<file path="src/rtl/stepper_controller.sv">
// Memory-mapped full-step stepper sequencer.
// Runs a two-phase-on coil pattern and counts steps to completion.
module stepper_controller #(
    parameter logic [11:0]         BASE_ADDR      = 12'hF00,
    parameter int unsigned         PERIOD_W       = 24,
    parameter logic [PERIOD_W-1:0] DEFAULT_PERIOD = 24'd100000
) (
    input  logic        clock,
    input  logic        reset,
    input  logic        wren,
    input  logic [11:0] address,
    input  logic [31:0] data,
    output logic [31:0] q_ctrl,
    output logic [3:0]  phase,
    output logic [1:0]  enable,
    output logic        busy,
    output logic        done
);

    typedef enum logic {
        IDLE = 1'b0,
        RUN  = 1'b1
    } state_t;

    localparam logic [11:0] OFF_STEPS  = 12'd0;
    localparam logic [11:0] OFF_PERIOD = 12'd1;
    localparam logic [11:0] OFF_CTRL   = 12'd2;
    localparam logic [11:0] OFF_STATUS = 12'd3;
    localparam logic [11:0] OFF_POS    = 12'd4;
    localparam logic [11:0] WIN_WORDS  = 12'd5;

    localparam logic [PERIOD_W-1:0] MIN_PERIOD = PERIOD_W'(2);
    localparam logic [PERIOD_W-1:0] TIMER_LAST = PERIOD_W'(1);

    state_t state_q, state_d;

    logic [1:0]          idx_q, idx_d;
    logic [15:0]         pos_q, pos_d;
    logic [15:0]         rem_q, rem_d;
    logic                dir_q, dir_d;
    logic [PERIOD_W-1:0] timer_q, timer_d;
    logic [PERIOD_W-1:0] period_q, period_d;
    logic                hold_q, hold_d;
    logic                done_d;
    logic                drive_d;
    logic [31:0]         rd_data;

    logic [11:0] offset;
    logic        in_win;
    logic        wr_steps;
    logic        wr_period;
    logic        wr_ctrl;
    logic        wr_abort;
    logic        unused_data;

    // Coil pattern for each sequence index.
    function automatic logic [3:0] coil(input logic [1:0] i);
        logic [3:0] p;
        unique case (i)
            2'd0: p = 4'b1010;
            2'd1: p = 4'b0110;
            2'd2: p = 4'b0101;
            2'd3: p = 4'b1001;
            default: p = 4'b0000;
        endcase
        return p;
    endfunction

    // Window decode; the wrapping subtract keeps the compare one-sided.
    assign offset    = address - BASE_ADDR;
    assign in_win    = offset < WIN_WORDS;
    assign wr_steps  = wren && in_win && (offset == OFF_STEPS);
    assign wr_period = wren && in_win && (offset == OFF_PERIOD);
    assign wr_ctrl   = wren && in_win && (offset == OFF_CTRL);
    assign wr_abort  = wr_ctrl && data[0];

    assign unused_data = ^data;

    // Next-state and datapath update for the step sequencer.
    always_comb begin
        state_d = state_q;
        idx_d   = idx_q;
        pos_d   = pos_q;
        rem_d   = rem_q;
        dir_d   = dir_q;
        timer_d = timer_q;
        done_d  = 1'b0;
        unique case (state_q)
            IDLE: begin
                if (wr_steps && (data[15:0] != 16'd0)) begin
                    state_d = RUN;
                    rem_d   = data[15:0];
                    dir_d   = data[31];
                    timer_d = period_q;
                end
            end
            RUN: begin
                if (wr_abort) begin
                    state_d = IDLE;
                end else if (timer_q == TIMER_LAST) begin
                    if (dir_q) begin
                        idx_d = idx_q + 2'd1;
                        pos_d = pos_q + 16'd1;
                    end else begin
                        idx_d = idx_q - 2'd1;
                        pos_d = pos_q - 16'd1;
                    end
                    rem_d   = rem_q - 16'd1;
                    timer_d = period_q;
                    if (rem_q == 16'd1) begin
                        state_d = IDLE;
                        done_d  = 1'b1;
                    end
                end else begin
                    timer_d = timer_q - TIMER_LAST;
                end
            end
            default: state_d = IDLE;
        endcase
    end

    // Software-visible configuration registers.
    always_comb begin
        period_d = period_q;
        hold_d   = hold_q;
        if (wr_period) begin
            if (data[PERIOD_W-1:0] < MIN_PERIOD) begin
                period_d = MIN_PERIOD;
            end else begin
                period_d = data[PERIOD_W-1:0];
            end
        end
        if (wr_ctrl) begin
            hold_d = data[1];
        end
    end

    assign drive_d = (state_d == RUN) || hold_d;

    // State register.
    always_ff @(posedge clock) begin
        if (reset) begin
            state_q <= IDLE;
        end else begin
            state_q <= state_d;
        end
    end

    // Sequencer datapath and configuration registers.
    always_ff @(posedge clock) begin
        if (reset) begin
            idx_q    <= 2'd0;
            pos_q    <= 16'd0;
            rem_q    <= 16'd0;
            dir_q    <= 1'b0;
            timer_q  <= '0;
            period_q <= DEFAULT_PERIOD;
            hold_q   <= 1'b0;
        end else begin
            idx_q    <= idx_d;
            pos_q    <= pos_d;
            rem_q    <= rem_d;
            dir_q    <= dir_d;
            timer_q  <= timer_d;
            period_q <= period_d;
            hold_q   <= hold_d;
        end
    end

    // Registered coil and status outputs follow the next state.
    always_ff @(posedge clock) begin
        if (reset) begin
            phase  <= 4'b0000;
            enable <= 2'b00;
            busy   <= 1'b0;
            done   <= 1'b0;
        end else begin
            phase  <= drive_d ? coil(idx_d) : 4'b0000;
            enable <= drive_d ? 2'b11 : 2'b00;
            busy   <= (state_d == RUN);
            done   <= done_d;
        end
    end

    // Read mux over the register window.
    always_comb begin
        rd_data = 32'd0;
        if (in_win) begin
            unique case (offset)
                OFF_PERIOD: rd_data = 32'(period_q);
                OFF_CTRL:   rd_data = {30'd0, hold_q, 1'b0};
                OFF_STATUS: rd_data = {(state_q == RUN), dir_q, 14'd0, rem_q};
                OFF_POS:    rd_data = {{16{pos_q[15]}}, pos_q};
                default:    rd_data = 32'd0;
            endcase
        end
    end

    // One-cycle read latency.
    always_ff @(posedge clock) begin
        if (reset) begin
            q_ctrl <= 32'd0;
        end else begin
            q_ctrl <= rd_data;
        end
    end

endmodule

</file>
<file path="config.mk">
export PLATFORM = ihp-sg13g2
export DESIGN_NAME = stepper_controller
export DESIGN_NICKNAME = d
export VERILOG_FILES = /design/src/rtl/stepper_controller.sv
export SDC_FILE = /design/constraint.sdc
export NUM_CORES = 1
export LEC_CHECK = 0
export ABC_CLOCK_PERIOD_IN_PS = 3150
export BUFFER_PORTS_ARGS = -buffer_cell sg13g2_buf_4
export CORE_UTILIZATION = 35
export DETAILED_ROUTE_END_ITERATION = 8
export PLACE_DENSITY = 0.65
export SYNTH_ARGS = -nofsm -noshare
export SYNTH_HDL_FRONTEND = slang
export SYNTH_SLANG_ARGS = --single-unit
</file>
<file path="constraint.sdc">
create_clock -name clock -period 3.15 [get_ports clock]
set_input_delay 0.1575 -clock clock [delete_from_list [all_inputs] [get_ports clock]]
set_output_delay 0.1575 -clock clock [all_outputs]
set_load 0.005 [all_outputs]
</file>
### Word-level counts from Yosys, hierarchy flattened

Index checks and enable logic that the tools add are counted.

* flip-flop bits (word level): 124
* input bits: 47
* output and inout bits: 40

* add/sub/neg operators: 7
* magnitude comparators: 2
* equality and inequality tests: 12
* multiplexer cells: 24
* bitwise logic cells: 5
* reductions and logical operators: 17

Operators by type and width (number)
* $pmux W32 S4: 1
* $mux W24: 4
* $mux W16: 4
* $pmux W24 S2: 1
* $pmux W16 S2: 1
* $sub A16 B1 Y16 const B: 2
* $eq A12 B2 Y1 const B: 2
* $eq A24 B1 Y1 const B: 1
* $lt A24 B2 Y1 const B: 1
* $sub A24 B1 Y24 const B: 1
* $add A16 B1 Y16 const B: 1
* $eq A16 B1 Y1 const B: 1
* $pmux W4 S4: 1
* $reduce_bool A16 Y1: 1
* $eq A12 B1 Y1 const B: 1
* $eq A12 B3 Y1 const B: 1
* $logic_not A12 Y1: 1
* $lt A12 B3 Y1 const B: 1
* $sub A12 B12 Y12 const B: 1
* $mux W2: 5
* $logic_and A1 B1 Y1: 6
* $mux W1: 6
* $reduce_and A3 Y1: 2
* $not A1 Y1: 5
* 12 further kinds: 16

### Logic depth before layout (Yosys ltp)

Gate-level depths: netlist (run 1).

* depth after elaboration: 10
* gate-level depth with buffers: 10
* depth with buffers taken out: 6

### Worst setup path after synthesis (run 1)

No wires, ideal clock.

* path type: register -> register
* start: reg timer_q[2]
* end: reg pos_q[7]
* setup time: 122 ps
* arrival time: 1279 ps
* data required time: 3028 ps
* slack: 1749 ps
* cell stages (with the launch flop): 8
* buffers on the path: 1
* path through: dfrbpq_1 > nor4_2 > nand4_1 > nor3_2 > nand2_2 > buf_4 > a21oi_2 > mux2_1

* word-level cells in the longest chain between the ends: 2

RTL lines
* start: declaration: line 41 `logic [PERIOD_W-1:0] timer_q, timer_d;`
* start signal: assignment: line 164 `timer_q <= timer_d;`
* $eq A24 B1 Y1: line 100 `end else if (timer_q == TIMER_LAST) begin`
* $reduce_and A3 Y1 (no line)
* end signal: assignment: line 161 `pos_q <= pos_d;`
* end: declaration: line 38 `logic [15:0] pos_q, pos_d;`

No other way between the ends.
A chain may end at the register's enable or synchronous reset.

### Worst setup path after layout (run 1)

* start: reg timer_q[2]
* end: reg pos_q[13]

Same word-level chain as after synthesis.

==> flow_metrics.py, run 1 <==
metrics = {
    "run_status": {
        "status": "complete, but fails checks",
        "violations": "max-fanout violations",
    },
    "global_route": {
        "grt_first_pass_wirelength_um": 45700,
        "track_usage": 0.0788,
        "grt_pass1_vias": 6536,
        "grt_overflow": 0,
        "grt_max_degree": 17,
        "antenna_found_initial": 0,
    },
    "timing": {
        "fmax_mhz": 526,
        "fanout_violations": 1,
        "max_slew_margin": 0.737,
        "hold_viol": 0,
        "fin_crit_sh": 0.603,
        "max_slew.worst_pin.slew_ns": 0.660,
        "tns_ns": 0,
        "setup_viol": 0,
        "layout_setup_ws_ns": 1.25,
        "finalClockSkew_ns": 0.0110,
        "rsz0062_at_grt": "false",
        "slew_viol_final": 0,
        "period_minus_slack_ns": 1.90,
    },
    "clock_tree": {
        "clock-sinks": 118,
        "clock_path_buffers": 3,
        "cts-buffers-inserted": 49,
        "clk_latency_ns": 0.38,
        "htreeDepth": 5,
        "cts_tree": "built",
        "cts_setup_buffers": 0,
        "cts-resized-gates": 0,
        "clkTransAtPathRegs_ns": 0.03,
        "cts-root-buf": "buf_8",
    },
    "setup_path": {
        "path_cells": "nor4_2 > nand4_1 > nor3_2 > buf_1 > nand2_2 > buf_1 > or3_1 > a21oi_1",
        "critPathKind": "reg2reg",
        "startpoint_type": "flop",
        "crit_family": "simple AND/OR/NAND/NOR gates",
        "timing.critical_path.buf_inv": 2,
        "cp_common_cell": "buf_1",
        "worstSetupEndpointType": "flop",
        "slowest_delay_ns": 0.29,
        "critPathRequiredTime_ns": 3.40,
        "worstPathArrival_ns": 2.15,
        "crit_slowest_cell": "nand4_1",
        "cp_max_fo": 7,
    },
    "synthesis": {
        "ys.flop_type": "dfrbpq_1",
        "postSynthAreaPerCell_um2": 14.8,
        "yosysUniqueCellTypes": 34,
        "syn-cell-area_um2": 12400,
        "syn_inst": 840,
        "ys_seq_area_frac": 0.465,
        "yosysWarnings": 1,
        "ys_ff_latch": 118,
    },
    "flow_run": {
        "cap_violations": 0,
    },
    "power_and_ir_drop": {
        "vdd_ir_drop_max_mv": 4.31,
        "power_leakage_nw": 1270,
        "powerDensity_nw_per_um2": 264,
    },
    "floorplanning": {
        "num_tap_cells": 0,
        "dieArea_um2": 50000,
        "die_x_um": 224,
        "num_rows": 49,
        "die_y_um": 224,
        "core_um2": 34900,
        "start_util": 0.357,
        "pin_count": 87,
    },
    "routing": {
        "routed_via_density": 6.11,
        "metal4_length_um": 948,
        "drt-total-wl_um": 29500,
        "initialDrtViolationCount": 501,
        "vias": 6694,
        "wl_metal2_um": 15700,
        "dr_wl_metal3_um": 12800,
        "drtAntennaViolNets": 0,
        "wl_per_cell_um": 26.9,
        "first_pass_iters": 4,
        "drc_errors": 0,
    },
    "placement": {
        "place_ws_ns": 0.979,
        "gp_congestion": 0.504,
        "place_hpwl_um": 22600,
        "portBuffers": 79,
    },
    "worst_hold_path": {
        "hp-class": "in2reg",
    },
    "final_layout": {
        "fill_cells": 2100,
        "layout-drive-gt1-share": 0.130,
        "syn_to_final_growth_pct": 29.4,
        "nets": 1135,
        "antennaDiodeCount": 0,
    },
}
-- placed cells by master (no fill, tap or decap), types with 7 or more instances in the layout --
cell,Yosys,layout
a21o_1,8,8
a21oi_1,99,99
a22oi_1,30,30
and2_1,13,13
buf_1,62,66
buf_16,0,16
buf_4,6,79
buf_8,2,33
dfrbpq_1,118,118
dlygate4sd3_1,0,22
inv_1,24,34
mux2_1,7,7
nand2_1,96,96
nand2b_1,12,12
nand3_1,38,38
nand4_1,14,14
nor2_1,74,74
nor2b_1,18,18
nor3_1,31,31
nor4_1,29,29
nor4_2,7,7
o21ai_1,81,81
or3_1,8,8
tiehi,1,118
xnor2_1,12,12
xor2_1,8,8
-- logic make-up (layout without fill, tap and decap cells) --
group / count (synthesis) / after routing / synth area share
other cells: 1 / 118 / 0.000584
buf+inv: 111 / 250 / 0.0699
compound gates: 224 / 224 / 0.173
flops: 118 / 118 / 0.465
xor+xnor: 20 / 20 / 0.0233
simple gates: 359 / 359 / 0.259
mux: 7 / 7 / 0.0102
-- power breakdown --
group	internal, mW	total [mW]	switching (mW)
Combinational	0.0483	0.105	0.0570
Sequential	2.02	2.02	0.000129
Clock	1.51	2.12	0.601
Total	3.58	4.24	0.659
-- path summary, 6_finish.rpt --
check / start / end / slack, ns / cells past startpoint
worst min register to register: timer_q[21] / timer_q[21] / 0.31 / 2
worst max-delay path: timer_q[2] / pos_q[13] / 1.25 / 8
worst max register to register: timer_q[2] / pos_q[13] / 1.25 / 8
worst min-delay path: data[7] / period_q[7] / 0.03 / 3
-- Yosys cell counts (6+ instances only) --
cell type / number / share of area
a21oi_1: 99 / 0.072
nor2_1: 74 / 0.043
dfrbpq_1: 118 / 0.46
or3_1: 8 / 0.0082
nor4_1: 29 / 0.025
o21ai_1: 81 / 0.059
nand4_1: 14 / 0.012
a21o_1: 8 / 0.0082
mux2_1: 7 / 0.010
buf_1: 62 / 0.036
buf_2: 17 / 0.012
xnor2_1: 12 / 0.014
a22oi_1: 30 / 0.026
nand2_1: 96 / 0.056
nand3_1: 38 / 0.028
nor2b_1: 18 / 0.013
nand2b_1: 12 / 0.0088
and2_1: 13 / 0.0095
inv_1: 24 / 0.011
nor3_1: 31 / 0.023
xor2_1: 8 / 0.0093
buf_4: 6 / 0.0070
nor4_2: 7 / 0.012
-- tightest hold or removal path, cell delays in order --
cell     delay, ns
buf_4         0.07
nand2_1       0.04
nand3_1       0.08
-- repair_timing --
item                                    4_1_cts  5_1_grt
hold buffers                                 22        0
endpoints found under the setup margin        0        0
hold endpoints to repair                     22        0
-- metal layers --
layer | GRT usage | up-vias | share of wire
Metal1 | - | 3408 | -
Metal2 | 0.204 | 3103 | 0.53
Metal3 | 0.120 | 183 | 0.44
Metal4 | 0.000783 | 0 | 0.032
Metal5 | 0 | - | 0
-- metrics by stage --
stage | area (um2) | util | std cells | power, mW | hold slack, ns
after floorplan | 13300 | - | 957 | 2.07 | 0.263
after global placement | 14200 | 0.407 | 1015 | 2.12 | 0.297
after detailed placement | 14200 | 0.407 | 1015 | 2.12 | 0.304
after CTS | 16100 | 0.462 | 1096 | 4.26 | 0.0108
after global routing | 16100 | 0.462 | 1096 | 4.36 | 0.00114
final | 16100 | 0.462 | 1096 | 4.24 | 0.0291
-- state kept, by name, summed over array words and instances (netlist names), 2 cells and up --
register	count
rem_q	16
timer_q	24
idx_q	2
period_q	24
pos_q	16
q_ctrl	27
phase	4
-- layout make-up --
| type | instances | area, um2 | share of cell area |
|---|---|---|---|
| Multi-Input combinational cell | 610 | 5780 | 0.359 |
| Sequential cell | 118 | 5780 | 0.359 |
| Timing Repair Buffer | 167 | 1980 | 0.123 |
| Clock buffer | 49 | 1500 | 0.0935 |
| Tie cell | 118 | 856 | 0.0532 |
| Inverter | 24 | 131 | 0.00812 |
| Clock inverter | 10 | 54.4 | 0.00338 |
Power figures use the tool's default switching activity.
==> run 2: changes to the inputs <==
--- a/config.mk
+++ b/config.mk
@@ -5,11 +5,11 @@
 export SDC_FILE = /design/constraint.sdc
 export NUM_CORES = 1
 export LEC_CHECK = 0
-export ABC_CLOCK_PERIOD_IN_PS = 3150
+export ABC_CLOCK_PERIOD_IN_PS = 1600
 export BUFFER_PORTS_ARGS = -buffer_cell sg13g2_buf_4
 export CORE_UTILIZATION = 35
 export DETAILED_ROUTE_END_ITERATION = 8
-export PLACE_DENSITY = 0.65
+export PLACE_DENSITY = 0.67
 export SYNTH_ARGS = -nofsm -noshare
 export SYNTH_HDL_FRONTEND = slang
 export SYNTH_SLANG_ARGS = --single-unit
==> constraint.sdc (replaced) <==
create_clock -name clock -period 1.6 [get_ports clock]
set_input_delay 0.08 -clock clock [delete_from_list [all_inputs] [get_ports clock]]
set_output_delay 0.08 -clock clock [all_outputs]
set_load 0.005 [all_outputs]
==> flow_metrics.py, run 2 (synthesis gave the netlist of run 1 again) <==
metrics = {
    "timing": {
        "period_minus_slack_ns": 1.50,
        "hold_viol": 0,
        "max_slew.worst_pin.slew_ns": 0.310,
        "layout_setup_ws_ns": 0.0972,
        "whs_ns": 0.0459,
        "fin_crit_sh": 0.939,
        "finalClockSkew_ns": 0.00622,
        "slew_viol_final": 0,
        "max_slew_margin": 0.876,
        "fmax_mhz": 665,
        "fanout_violations": 1,
        "setup_viol": 0,
    },
    "floorplanning": {
        "die_x_um": 224,
        "core_um2": 34900,
        "pin_count": 87,
        "start_util": 0.357,
        "num_rows": 49,
        "die_y_um": 224,
        "num_tap_cells": 0,
        "dieArea_um2": 50000,
    },
    "final_layout": {
        "syn_to_final_growth_pct": 33.8,
        "seq_area_um2": 5780,
        "antennaDiodeCount": 0,
        "layout-drive-gt1-share": 0.137,
        "largestRegisters": "q_ctrl (27), period_q (24), timer_q (24)",
        "multiInputGateArea_um2": 5790,
        "final_cell_mix": "dfrbpq_1, tiehi, buf_1",
        "regMostFlops": "q_ctrl",
        "largest_register_ffs": 27,
        "fill_cells": 2078,
        "fin_util": 0.477,
        "nets": 1194,
    },
    "global_route": {
        "grt_first_pass_wirelength_um": 46200,
        "grt_overflow": 0,
        "antenna_found_initial": 0,
        "top_usage_layer": "Metal2",
        "grt_max_degree": 17,
        "track_usage": 0.0796,
        "use_metal4": 0.00348,
        "grt_pass1_vias": 6824,
        "gr-usage-metal3": 0.122,
        "metal2_usage": 0.202,
    },
    "routing": {
        "initialDrtViolationCount": 460,
        "drt-total-wl_um": 29600,
        "metal4_length_um": 1310,
        "first_pass_iters": 5,
        "dr_wl_metal3_um": 12500,
        "drc_errors": 0,
        "wl_metal2_um": 15700,
        "drtAntennaViolNets": 0,
        "wl_per_cell_um": 25.6,
        "vias": 6783,
        "routed_via_density": 5.87,
    },
    "worst_hold_path": {
        "hold_start": "address[3]",
        "hold_end": "q_ctrl[1]",
        "hold_depth": 4,
        "hp-class": "in2reg",
    },
    "power_and_ir_drop": {
        "p_total_mw": 8.34,
        "power_leakage_nw": 1240,
        "powerDensity_nw_per_um2": 501,
        "vdd_ir_drop_max_mv": 4.96,
    },
    "run_status": {
        "status": "complete, but fails checks",
        "violations": "max-fanout violations",
    },
    "placement": {
        "place_hpwl_um": 23200,
        "portBuffers": 79,
        "gp_congestion": 0.503,
        "place_ws_ns": -0.00166,
    },
    "setup_path": {
        "worstPathArrival_ns": 1.75,
        "cp_max_fo": 8,
        "reg2reg_to": "timer_q[13]",
        "rr_startpoint": "timer_q[4]",
        "rr_worst_depth": 9,
        "startpoint_type": "flop",
        "critPathKind": "reg2reg",
        "critPathRequiredTime_ns": 1.84,
        "worstSetupEndpointType": "flop",
        "rrSetupSlack_ns": 0.1,
    },
    "clock_tree": {
        "cts_tree": "built",
        "cts-buffers-inserted": 49,
        "htreeDepth": 5,
        "cts-root-buf": "buf_8",
        "clock_path_buffers": 3,
        "clkTransAtPathRegs_ns": 0.02,
        "clk_latency_ns": 0.37,
        "clock-sinks": 118,
    },
    "flow_run": {
        "cap_violations": 0,
    },
}
-- run 2: power by group --
group          switching [mW]  total, mW  internal (mW)
sequential           0.000223       3.98           3.98
clock                    1.17       4.15           2.98
combinational           0.114      0.216          0.102
total                    1.29       8.34           7.06
-- run 2: cell type report --
cell class	count	area share
clock buffers	49	0.0904
clock inverters	10	0.00327
inverters	24	0.00785
multi-input cells	610	0.348
flip-flops and latches	118	0.347
tie cells	118	0.0515
repair buffers	226	0.151
-- run 2: how the worst max path moves through the flow --
stage,depth (start not counted),startpoint,to
floorplan,7,timer_q[2],pos_q[7]
global placement,9,address[11],period_q[23]
detailed placement,9,address[11],period_q[22]
CTS,9,timer_q[20],timer_q[17]
global route,9,timer_q[3],timer_q[20]
finish,9,timer_q[4],timer_q[13]
-- run 2: timing repair --
action | 4_1_cts | 5_1_grt
endpoints found under the setup margin | 0 | 30
endpoints found under the hold margin | 27 | 0
hold buffers | 26 | 0
resized for setup | 0 | 2
setup buffers | 0 | 4
-- run 2: per-layer routing --
layer   vias to the layer above  share of wire
Metal5                        -         0.0016
Metal4                        3          0.044
Metal3                      166           0.42
Metal2                     3085           0.53
Metal1                     3529              -
-- run 2: per-stage QoR --
stage,instance area (um2),std cells,setup TNS [ns]
floorplan,13300,957,0
global placement,14600,1066,0
detailed placement,14600,1066,-0.00166
CTS,16600,1151,0
global route,16600,1155,-0.0188
finish,16600,1155,0
-- run 2: worst max-delay path, stage by stage, from the launching register on --
cell      delay (ns)
dfrbpq_1        0.19
nor4_2          0.18
buf_1           0.11
buf_1           0.08
nand4_1         0.16
buf_1           0.18
nor3_1          0.20
a21oi_1         0.08
o21ai_1         0.11
a21oi_1         0.09
